--- src/rtl/cycle_sequencer.sv ---
`default_nettype none
// ============================================================================
// Module   : cycle_sequencer
// Purpose  : Single-cycle micro-sequencer built from a program counter, a
//            program RAM, a data RAM and an accumulator. It executes one
//            instruction per clock while run=1 and the sequencer is not
//            halted. Supports conditional branching, halt/start control and
//            an output port register. An optional ALU (ADD/SUB/JC plus a carry
//            flag) is enabled by defining the macro CYCLE_SEQ_ALU_EN.
// Ports    : clk, reset_count (async, active-high)
//            run        - 1 = execute, 0 = freeze (program loading allowed)
//            start      - 1-cycle pulse: pc<=0, clear halted
//            prog_we/prog_addr/prog_wdata - program RAM write port
//            pc, instr  - program counter and progmem[pc] (combinational)
//            acc, zero  - accumulator and acc==0 flag
//            halted     - HALT executed, sequencer stopped
//            out_data/out_valid - output port register and its update pulse
//            carry      - (CYCLE_SEQ_ALU_EN only) ADD carry / SUB borrow
// Revision : 1.0 - initial release
// ============================================================================
module cycle_sequencer #(
    parameter  int ADDR_WIDTH = 4,
    parameter  int DATA_WIDTH = 4,
    localparam int OPD_W      = (ADDR_WIDTH > DATA_WIDTH) ? ADDR_WIDTH : DATA_WIDTH,
    localparam int INSTR_W    = 4 + OPD_W
) (
    input  logic                  clk,
    input  logic                  reset_count,
    input  logic                  run,
    input  logic                  start,
    input  logic                  prog_we,
    input  logic [ADDR_WIDTH-1:0] prog_addr,
    input  logic [INSTR_W-1:0]    prog_wdata,
    output logic [ADDR_WIDTH-1:0] pc,
    output logic [INSTR_W-1:0]    instr,
    output logic [DATA_WIDTH-1:0] acc,
    output logic                  zero,
    output logic                  halted,
    output logic [DATA_WIDTH-1:0] out_data,
    output logic                  out_valid
`ifdef CYCLE_SEQ_ALU_EN
    ,
    output logic                  carry
`endif
);

    localparam int DEPTH = 2 ** ADDR_WIDTH;

    localparam logic [3:0] c_OP_LDI  = 4'd1;
    localparam logic [3:0] c_OP_LD   = 4'd2;
    localparam logic [3:0] c_OP_ST   = 4'd3;
    localparam logic [3:0] c_OP_JMP  = 4'd4;
    localparam logic [3:0] c_OP_JZ   = 4'd5;
    localparam logic [3:0] c_OP_OUT  = 4'd6;
    localparam logic [3:0] c_OP_HALT = 4'd7;
`ifdef CYCLE_SEQ_ALU_EN
    localparam logic [3:0] c_OP_ADD  = 4'd8;
    localparam logic [3:0] c_OP_SUB  = 4'd9;
    localparam logic [3:0] c_OP_JC   = 4'd11;
`endif

    logic [ADDR_WIDTH-1:0] pc_q, pc_d;
    logic [DATA_WIDTH-1:0] acc_q, acc_d;
    logic [DATA_WIDTH-1:0] out_data_q, out_data_d;
    logic                  halted_q, halted_d;
    logic                  out_valid_q, out_valid_d;
`ifdef CYCLE_SEQ_ALU_EN
    logic                  carry_q, carry_d;
    logic [DATA_WIDTH:0]   w_sum;
    logic [DATA_WIDTH:0]   w_diff;
`endif

    logic [INSTR_W-1:0]    progmem [DEPTH];
    logic [DATA_WIDTH-1:0] dmem    [DEPTH];

    logic                  w_step;
    logic                  w_prog_wen;
    logic                  w_dmem_we;
    logic [3:0]            w_op;
    logic [OPD_W-1:0]      w_opd;
    logic [ADDR_WIDTH-1:0] w_addr;
    logic [DATA_WIDTH-1:0] w_imm;
    logic [DATA_WIDTH-1:0] w_dmem_rd;
    logic [ADDR_WIDTH-1:0] w_pc_inc;

    assign instr      = progmem[pc_q];
    assign w_op       = instr[INSTR_W-1 -: 4];
    assign w_opd      = instr[OPD_W-1:0];
    assign w_addr     = w_opd[ADDR_WIDTH-1:0];
    assign w_imm      = w_opd[DATA_WIDTH-1:0];
    assign w_dmem_rd  = dmem[w_addr];
    assign w_pc_inc   = pc_q + ADDR_WIDTH'(1);

    // start steals the cycle: no instruction executes while it is high.
    assign w_step     = run & ~halted_q & ~start;
    // Program RAM is only writable when the sequencer is not stepping.
    assign w_prog_wen = prog_we & (~run | halted_q) & ~reset_count;

`ifdef CYCLE_SEQ_ALU_EN
    // The top bit of each result is the carry-out (ADD) or borrow (SUB).
    assign w_sum  = {1'b0, acc_q} + {1'b0, w_dmem_rd};
    assign w_diff = {1'b0, acc_q} - {1'b0, w_dmem_rd};
`endif

    always_comb begin
        pc_d        = pc_q;
        acc_d       = acc_q;
        halted_d    = halted_q;
        out_data_d  = out_data_q;
        out_valid_d = 1'b0;
        w_dmem_we   = 1'b0;
`ifdef CYCLE_SEQ_ALU_EN
        carry_d     = carry_q;
`endif
        if (start) begin
            pc_d     = '0;
            halted_d = 1'b0;
        end else if (w_step) begin
            pc_d = w_pc_inc;
            case (w_op)
                c_OP_LDI:  acc_d = w_imm;
                c_OP_LD:   acc_d = w_dmem_rd;
                c_OP_ST:   w_dmem_we = ~reset_count;
                c_OP_JMP:  pc_d = w_addr;
                c_OP_JZ:   if (acc_q == '0) pc_d = w_addr;
                c_OP_OUT: begin
                    out_data_d  = acc_q;
                    out_valid_d = 1'b1;
                end
                c_OP_HALT: begin
                    halted_d = 1'b1;
                    pc_d     = pc_q;
                end
`ifdef CYCLE_SEQ_ALU_EN
                c_OP_ADD:  {carry_d, acc_d} = w_sum;
                c_OP_SUB:  {carry_d, acc_d} = w_diff;
                c_OP_JC:   if (carry_q) pc_d = w_addr;
`endif
                default: ;
            endcase
        end
    end

    always_ff @(posedge clk or posedge reset_count) begin
        if (reset_count) begin
            pc_q        <= '0;
            acc_q       <= '0;
            halted_q    <= 1'b0;
            out_data_q  <= '0;
            out_valid_q <= 1'b0;
`ifdef CYCLE_SEQ_ALU_EN
            carry_q     <= 1'b0;
`endif
        end else begin
            pc_q        <= pc_d;
            acc_q       <= acc_d;
            halted_q    <= halted_d;
            out_data_q  <= out_data_d;
            out_valid_q <= out_valid_d;
`ifdef CYCLE_SEQ_ALU_EN
            carry_q     <= carry_d;
`endif
        end
    end

    // RAM contents survive reset.
    always_ff @(posedge clk) begin
        if (w_prog_wen) progmem[prog_addr] <= prog_wdata;
        if (w_dmem_we)  dmem[w_addr]       <= acc_q;
    end

    assign pc        = pc_q;
    assign acc       = acc_q;
    assign zero      = (acc_q == '0);
    assign halted    = halted_q;
    assign out_data  = out_data_q;
    assign out_valid = out_valid_q;
`ifdef CYCLE_SEQ_ALU_EN
    assign carry     = carry_q;
`endif

endmodule
`default_nettype wire

--- config.mk ---
export PLATFORM = asap7
export DESIGN_NAME = cycle_sequencer
export DESIGN_NICKNAME = d
export VERILOG_FILES = /design/src/rtl/cycle_sequencer.sv
export SDC_FILE = /design/constraint.sdc
export NUM_CORES = 1
export LEC_CHECK = 0
export ABC_CLOCK_PERIOD_IN_PS = 535
export BUFFER_PORTS_ARGS = -buffer_cell BUFx4_ASAP7_75t_R
export CORE_MARGIN = 2
export CORE_UTILIZATION = 46
export CORNER = BC
export DETAILED_ROUTE_END_ITERATION = 8
export GPL_ROUTABILITY_DRIVEN = 0
export PLACE_DENSITY_LB_ADDON = 0.3
export SYNTH_ARGS = -nofsm -noshare
export SYNTH_HDL_FRONTEND = slang
export SYNTH_SLANG_ARGS = --single-unit
--- constraint.sdc ---
# times in ps, capacitances in fF
create_clock -name clk -period 535 [get_ports clk]
set_input_delay 107 -clock clk [delete_from_list [all_inputs] [get_ports clk]]
set_output_delay 107 -clock clk [all_outputs]
set_load 3 [all_outputs]
* After elaboration in Yosys (flattened, before gate mapping)
Memory sizes are Yosys's and may differ from the RTL's. Cells that the tools add are included.
Cells by class: $add $sub $neg 1, multiply operators 0, div/mod/pow operators 0, magnitude comparators 0, equality and inequality tests 8, shift operators 0, muxes and demuxes 18, bitwise operators 9, reductions and logical operators 8
Operators by type and width (number):
- 4-bit by 3-bit == test with 1-bit output, second input constant | 4
- 1-bit 2-to-1 mux | 13
- 4-bit 2-to-1 mux | 3
- 4-bit case mux with 3 select lines | 1
- 4-bit by 2-bit == test with 1-bit output, second input constant | 2
- 4-bit case mux with 2 select lines | 1
- 3-bit AND reduction | 2
- 2-bit nonzero test | 3
- 4-bit by 1-bit adder with 4-bit output, second input constant | 1
- 1-bit AND | 4
- 4-bit by 1-bit == test with 1-bit output, second input constant | 1
- 4-bit zero test | 1
- 1-bit NOT | 4
- 2-bit AND reduction | 2
- 2-bit != test, second input constant | 1
- 1-bit bitwise OR | 1
Storage, ports and cells: flip-flop bits (word level) 14, bits in latches 0, memory bits (writable) 192, memory bits (read-only) 0, bits of input ports 17, output and inout port bits 23, word-level logic and storage cells 51, memories 2
Memory list:
- progmem | words 16, bits a word 8, read ports 1, clocked after memory_dff 0, wr ports 1, line 73 | logic [INSTR_W-1:0] progmem [DEPTH];
- dmem | words 16, bits a word 4, read ports 1, clocked after memory_dff 0, wr ports 1, line 74 | logic [DATA_WIDTH-1:0] dmem [DEPTH];

* Longest topological paths before layout
Gate-level depths: netlist of run 1.
depth in word-level cells 7, depth in mapped cells 14, depth with buffers taken out 10

* Least setup slack after synthesis of run 1
Ideal clock, no wire load.
kind reg-to-output, from register pc_q[0], in the netlist pc[0], to output instr[1], data arrival time 225.1 ps, data required time 428.0 ps, path slack 202.9 ps, stages on the path, launching flop included 10, path buffers 3, cell sequence DFFASRHQNx1 BUFx3 NAND2x2 NOR2x1 OR4x1 NAND3x1 AND2x2 INVx2 BUFx3 BUFx3
Between the ends: word-level cells in the longest chain between the ends 1
Ends and longest elaborated chain:
- start, declared | line 62 | logic [ADDR_WIDTH-1:0] pc_q, pc_d;
- start signal, assigned | line 155 | pc_q <= pc_d;
- memory 16 x 8 bit
- end, declared | line 35 | output logic [INSTR_W-1:0] instr,
No other way between the ends.

* Final worst setup path of run 1
Ends and elaborated chain as after synthesis.

==> summary.md, run 1 <==
| Metric | Value |
|---|---|
| CTS H-tree lvls | `1` |
| Leak pwr | `about 100 nW` |
| Seq/Total Area, Yosys | `approximately two fifths` |
| Post-synthesis cell count | `1179` |
| HP Class | `register to register` |
| Final Cycle Share | `95.6%` |
| Vias per cell | `roughly 7.6` |
| RSZ-0062 raised after global routing | `false` |
| Clk sink count | `206` |
| Height of the die | `around 22 um` |
| Cell Pwr Density | `16300 nW/um^2` |
| Crit path launch type | `register` |
| Initial Util | `47.2%` |
| Dpl hpwl | `2160 um` |
| Clk Latency, worst-skew pair | `72 ps` |
| Fmax | `around 2000 MHz` |
| Setup TNS | `0 ps` |
| Post-DR wirelength/cell | `2.38 um` |
| CTS tree | `built` |
| Max Cap Viol | `0` |
| Reg clk slew, reported paths | `12 ps` |
| Crit Path Category | `register to primary output` |
| Critical path arrival | `405 ps` |
| Fraction of layout cells with a size suffix above 1 | `28.6%` |
| Setup crit end | `instr[1]` |
| Multi-input combinational cell area | `78.7 sq um` |
| Port Buf Inserts | `39` |
| Worst Setup SP | `pc[0]$_DFFE_PP0P_` |
| Reg2reg path depth | `10` |
| Iter 0 DRT Violations | `221` |
| Area Overhead vs Synth | `5.35%` |
| Worst R2R Start | `pc[0]$_DFFE_PP0P_` |
| FF-to-FF End | `acc[1]$_DFFE_PP0P_` |
| Synth Flop Type | `DFFHQNx1` |
| Endpoints failing hold | `0` |
| CTS resizes | `0` |
| Flop and latch count out of synthesis | `206` |
| ANT cells | `0` |
| DRT antenna net count | `0` |
| Design Area, Final | `161 sq um` |
| DRT Pass-1 Iters | `5` |
| Core area | `323 sq um` |
| Nets | `1202` |
| Total grt overflow | `0` |
| Hold path startpoint | `dmem[6][2]$_DFFE_PP_` |
| Post-Route Utilization | `49.7%` |
| Standard-cell row count | `66` |
| Max Buffers Root-to-Sink | `3` |
| Crit path time final | `512 ps` |
| Worst R2R Setup Slack | `117 ps` |
| Critical Path RT | `428 ps` |
| CTS Hold Bufs | `0` |
| Largest net degree at the start of global routing | `49` |
| Worst slew margin | `48.6%` |
| Chip Width | `22.2 um` |
| IR Drop Worst-Case VDD | `between 4 and 5 mV` |
| DRC errors left | `0` |
| Flip-flop and latch area | `61.3 sq um` |
| Clock root buffer master | `BUFx4` |
| Overall routing resource usage | `7.58%` |
| Least-Margin Pin Slew | `165 ps` |
| Vias in the first global route | `8940` |
| Worst-case clock skew | `roughly 5.6 ps` |
| Detailed-route via count | `10200` |
| Syn Std Cell Area | `153 sq um` |
| Largest fanout on the critical path | `45` |
| Warnings, synthesis | `1` |
| Fin Hold WS | `46.5 ps` |
| Final setup vio count | `0` |
| DP Area | `155 sq um` |
| CTS Buf Count | `25` |
| Final Max Slew Viols | `0` |
| Ys async rst share | `6.80%` |
| Die area | `494 sq um` |
| Top-Level Pins | `40` |
| First-pass GRT wire length | `between 4000 and 5000 um` |
| Filler cells | `1628` |
| DRT Wirelength | `~3200 um` |
| CP endpoint kind | `primary output` |
| Synth cell types | `44` |
| Synthesized area per cell | `0.130 sq um` |
| Setup bufs post-CTS | `0` |
| Status | `complete, no violations` |
[worst min path at each step]
stage,depth (start not counted),slack [ps],end
2_1_floorplan,2,45,dmem[10][0]$_DFFE_PP_
4_1_cts,2,46,dmem[0][3]$_DFFE_PP_
3_3_place_gp,2,46,dmem[9][2]$_DFFE_PP_
5_1_grt,2,48,dmem[0][3]$_DFFE_PP_
3_5_place_dp,2,46,dmem[0][3]$_DFFE_PP_
6_report,2,46,dmem[6][2]$_DFFE_PP_
[metrics by stage]
| stage | std cells | power, mW | setup slack, ps |
|---|---|---|---|
| global route | 1333 | 2.70 | 8.48 |
| finish | 1333 | 2.62 | 23.5 |
| floorplan | 1192 | 1.99 | 203 |
| global placement | 1290 | 2.14 | 103 |
| CTS | 1333 | 2.62 | 25.0 |
| detailed placement | 1290 | 2.14 | 102 |
[sequential cells by signal, indices dropped and copies added (netlist names)]
signal and cells:
acc 4, dmem 64, halted 1, out_data 4, out_valid 1, pc 4, progmem 128
[layout by cell type, fill, tap and decap left out, drive strengths merged, types with 7 or more instances in the layout]
cell	synthesis	layout
AND2	52	52
AND3	28	28
AND4	14	14
AND5	13	13
AO21	152	152
AO221	8	8
AOI211	8	8
AOI221	8	8
BUF	82	89
DFFASRHQN	14	14
DFFHQN	192	192
INV	119	121
NAND2	117	117
NOR2	147	147
OA21	86	86
OA211	47	47
OR2	25	25
OR3	12	12
OR4	7	7
OR5	9	9
TIEHI	1	14
[logic make-up after synthesis]
kind of cell / after synthesis / share of synthesized area, %
compound gates: 345 / 24.7
other cells: 1 / 0.0286
flops: 206 / 40.1
buf+inv: 201 / 8.28
simple gates: 426 / 26.9
[worst max-delay path, stage by stage (launching register included)]
cell and delay [ps]:
DFFASRHQNx1 83, INVx2 23, OA211x2 35, OR4x1 27, NAND3x1 18, AND2x2 33
INVx2 54, BUFx4 46
[cell type report]
cell class	count	area share, %
multi-input combinational	771	48.9
sequential	206	38.1
clock buffer	41	3.77
inverter	119	3.34
timing repair buffer	48	2.96
tap	132	2.39
tie	14	0.381
clock inverter	2	0.109
[report_power, final]
part	internal [mW]	leakage [nW]	switching [mW]	total [mW]
sequential	0.772	30.2	0.119	0.891
combinational	0.568	67.7	0.667	1.24
clock	0.282	5.21	0.213	0.494
[cell usage after synthesis (all sizes together) (3+ instances only)]
master	n	share of area, %
AO222	3	0.34
OR2	25	1.4
OR3	12	0.70
OA21	86	5.7
AO21	152	8.7
OA221	3	0.46
AND3	28	1.6
AOI211	8	0.92
NAND2	117	6.7
INV	119	3.5
AO33	5	0.48
DFFASRHQN	14	3.5
AO31	4	0.61
AO32	5	0.38
OR5	9	0.69
AND4	14	0.94
DFFHQN	192	37
AOI221	8	1.1
OAI22	4	0.38
NOR2	147	8.5
AND2	52	3.1
AO221	8	0.76
OA211	47	3.6
AND5	13	2.5
OR4	7	0.47
AOI21	4	0.31
BUF	82	4.8
[per-layer routing]
layer	vias up	routed length, um	global-route usage [%]
M1	3983	-	-
M2	5637	1400	19.3
M3	492	1450	14.7
M4	54	269	1.65
M5	0	56	1.09
M6	0	0	0
M7	-	0	0
Power figures use the tool's default switching activity.
==> inputs of run 2 (changes only) <==
--- a/config.mk
+++ b/config.mk
@@ -8,11 +8,12 @@
 export ABC_CLOCK_PERIOD_IN_PS = 535
 export BUFFER_PORTS_ARGS = -buffer_cell BUFx4_ASAP7_75t_R
 export CORE_MARGIN = 2
-export CORE_UTILIZATION = 46
+export CORE_UTILIZATION = 25
 export CORNER = BC
 export DETAILED_ROUTE_END_ITERATION = 8
 export GPL_ROUTABILITY_DRIVEN = 0
-export PLACE_DENSITY_LB_ADDON = 0.3
+export GPL_TIMING_DRIVEN = 0
+export PLACE_DENSITY = 0.46
 export SYNTH_ARGS = -nofsm -noshare
 export SYNTH_HDL_FRONTEND = slang
 export SYNTH_SLANG_ARGS = --single-unit
==> run 2 against run 1 <==
Sequential power is 4.4% lower. First-iteration DRC count decreased by 21%. Global-route usage fell by 1.6 points. Combinational power increased by 14%. Via count is 4.2% higher. Final area rose by 3.9%. Power grew 3.6%. Die area grew 67%. Maximum frequency increased by 13%.
==> summary.md, run 2 (same netlist as run 1, synthesis figures left out) <==
| Metric | Value |
|---|---|
| Status | `complete, no violations` |
| Clk Latency, worst-skew pair | `~63 ps` |
| Max Buffers Root-to-Sink | `3` |
| Net Sw Frac | `39.5%` |
| Height of the die | `28.7 um` |
| Worst slew margin | `64.4%` |
| Overall routing resource usage | `under 10%` |
| Largest Register | `progmem` |
| Standard-cell row count | `90` |
| Commonest non-fill, non-tap cells in the layout | `192 x DFFHQNx1, 152 x AO21x1, 146 x NOR2x1` |
| Nets | `1262` |
| Port Buf Inserts | `38` |
| CTS Buf Count | `13` |
| DRT antenna net count | `0` |
| Largest net degree at the start of global routing | `24` |
| CTS resizes | `0` |
| DRT Wirelength | `4200 um` |
| Final setup vio count | `0` |
| Total grt overflow | `0` |
| Top Registers | `progmem x128, dmem x64` |
| Max reg flops | `128` |
| DR WL M3 | `slightly below 2000 um` |
| Die area | `824 sq um` |
| Detailed-route via count | `10600` |
| Fmax | `2200 MHz` |
| Cell Pwr Density | `around 16000 nW/um^2` |
| Crit path launch type | `register` |
| CTS tree | `built` |
| Clock root buffer master | `BUFx8` |
| Top-Level Pins | `40` |
| First-pass GRT wire length | `6020 um` |
| Endpoints failing hold | `0` |
| Crit path time final | `454 ps` |
| Setup bufs post-CTS | `0` |
| Final Max Slew Viols | `0` |
| Iter 0 DRT Violations | `about 170` |
| Least-Margin Pin Slew | `114 ps` |
| Vias in the first global route | `9365` |
| Highest metal layer with signal wires | `M5` |
| Setup TNS | `0 ps` |
| Worst-case clock skew | `5.88 ps` |
| CP endpoint kind | `primary output` |
| P_sw | `between 1 and 1.5 mW` |
| Clock power share | `between 10% and 20%` |
| CTS Hold Bufs | `0` |
| DRC errors left | `0` |
| Fraction of layout cells with a size suffix above 1 | `31.2%` |
| Fin Hold WS | `around 47 ps` |
| Leak pwr | `109 nW` |
| Core area | `~600 sq um` |
| HP Class | `register to register` |
| Post-DR wirelength/cell | `2.94 um` |
| Most common cell after layout, fill and taps aside | `DFFHQNx1` |
| Largest fanout on the critical path | `10` |
| WL M4 | `254 um` |
| Multi-input combinational cell area | `between 70 and 80 sq um` |
| Initial Util | `between 20% and 30%` |
| DRT Pass-1 Iters | `3` |
| CTS H-tree lvls | `1` |
| RSZ-0062 raised after global routing | `false` |
| Critical path arrival | `347 ps` |
| Dpl hpwl | `3050 um` |
| Reg clk slew, reported paths | `14 ps` |
| Combinational power share | `51.9%` |
| Flip-flop and latch area | `between 60 and 70 sq um` |
| Area Overhead vs Synth | `9.46%` |
| M2 Wirelength | `~1900 um` |
| Internal Power | `1.64 mW` |
| Reg power frac | `31.4%` |
| Max Cap Viol | `0` |
| Critical Path RT | `around 430 ps` |
| Crit Path Category | `register to primary output` |
| Final Cycle Share | `84.9%` |
| Chip Width | `28.7 um` |
| Vias per cell | `between 7 and 8` |
| ANT cells | `0` |
| Clk sink count | `206` |
| Filler cells | `around 2700` |
| IR Drop Worst-Case VDD | `3.93 mV` |
## run 2: cell count changes in the layout (fill, tap and decap cells not counted), moves of 2 or more
cell,previous run,this run
BUFx6f,0,7
BUFx3,9,15
BUFx4,42,38
BUFx2,7,55
BUFx8,24,3
BUFx16f,0,10
BUFx12f,0,2
## run 2: routing by layer
metal	vias to the layer above	track usage [%]
M3	431	11.7
M7	-	0
M5	0	0.850
M1	4091	-
M4	47	1.18
M6	0	0
M2	6026	15.0
## run 2: worst max-delay path, cell delays in order (launching register included)
cell,delay (ps)
DFFASRHQNx1,58
BUFx3,30
NAND2x2,19
NOR2x1,9
OR4x1,30
NAND3x1,21
AND2x2,21
INVx2,12
BUFx3,25
BUFx3,27
BUFx4,26
## run 2: final cells by class
class / instances / share of cell area, %
tap: 180 / 3.14
tie: 14 / 0.366
clock inverter: 1 / 0.0262
sequential: 206 / 36.7
buffer: 82 / 4.34
inverter: 119 / 3.22
timing repair buffer: 38 / 2.32
clock buffer: 18 / 2.82
multi-input combinational: 771 / 47.1
## run 2: final timing paths
path                                       from                      end  slack (ps)  cells past startpoint
setup / recovery              pc[0]$_DFFE_PP0P_                 instr[1]          81                     10
hold / removal             dmem[6][3]$_DFFE_PP_     dmem[6][3]$_DFFE_PP_          47                      2
setup reg to reg              pc[0]$_DFFE_PP0P_     dmem[2][0]$_DFFE_PP_         189                     10
hold reg to reg            dmem[6][3]$_DFFE_PP_     dmem[6][3]$_DFFE_PP_          47                      2
max in group asynchronous           reset_count       acc[3]$_DFFE_PP0P_         436                      2
min in group asynchronous           reset_count  out_data[2]$_DFFE_PP0P_          75                      2
## run 2: power groups by stage
| stage | registers (mW) | logic [mW] | clock network (mW) |
|---|---|---|---|
| floorplan | 0.863 | 1.13 | 0 |
| global placement | 0.872 | 1.41 | 0 |
| detailed placement | 0.871 | 1.41 | 0 |
| CTS | 0.854 | 1.42 | 0.463 |
| global route | 0.859 | 1.47 | 0.477 |
| finish | 0.852 | 1.41 | 0.455 |
## run 2: stage by stage
step / util [%] / cells / instance area [sq um] / power (mW) / setup slack, ps
2_1_floorplan: - / 1192 / 153 / 1.99 / 203
3_3_place_gp: 27.1 / 1410 / 162 / 2.29 / 153
3_5_place_dp: 27.1 / 1410 / 162 / 2.28 / 154
4_1_cts: 27.9 / 1429 / 167 / 2.73 / 82.6
5_1_grt: 27.9 / 1429 / 167 / 2.81 / 72.4
6_report: 27.9 / 1429 / 167 / 2.72 / 81.0
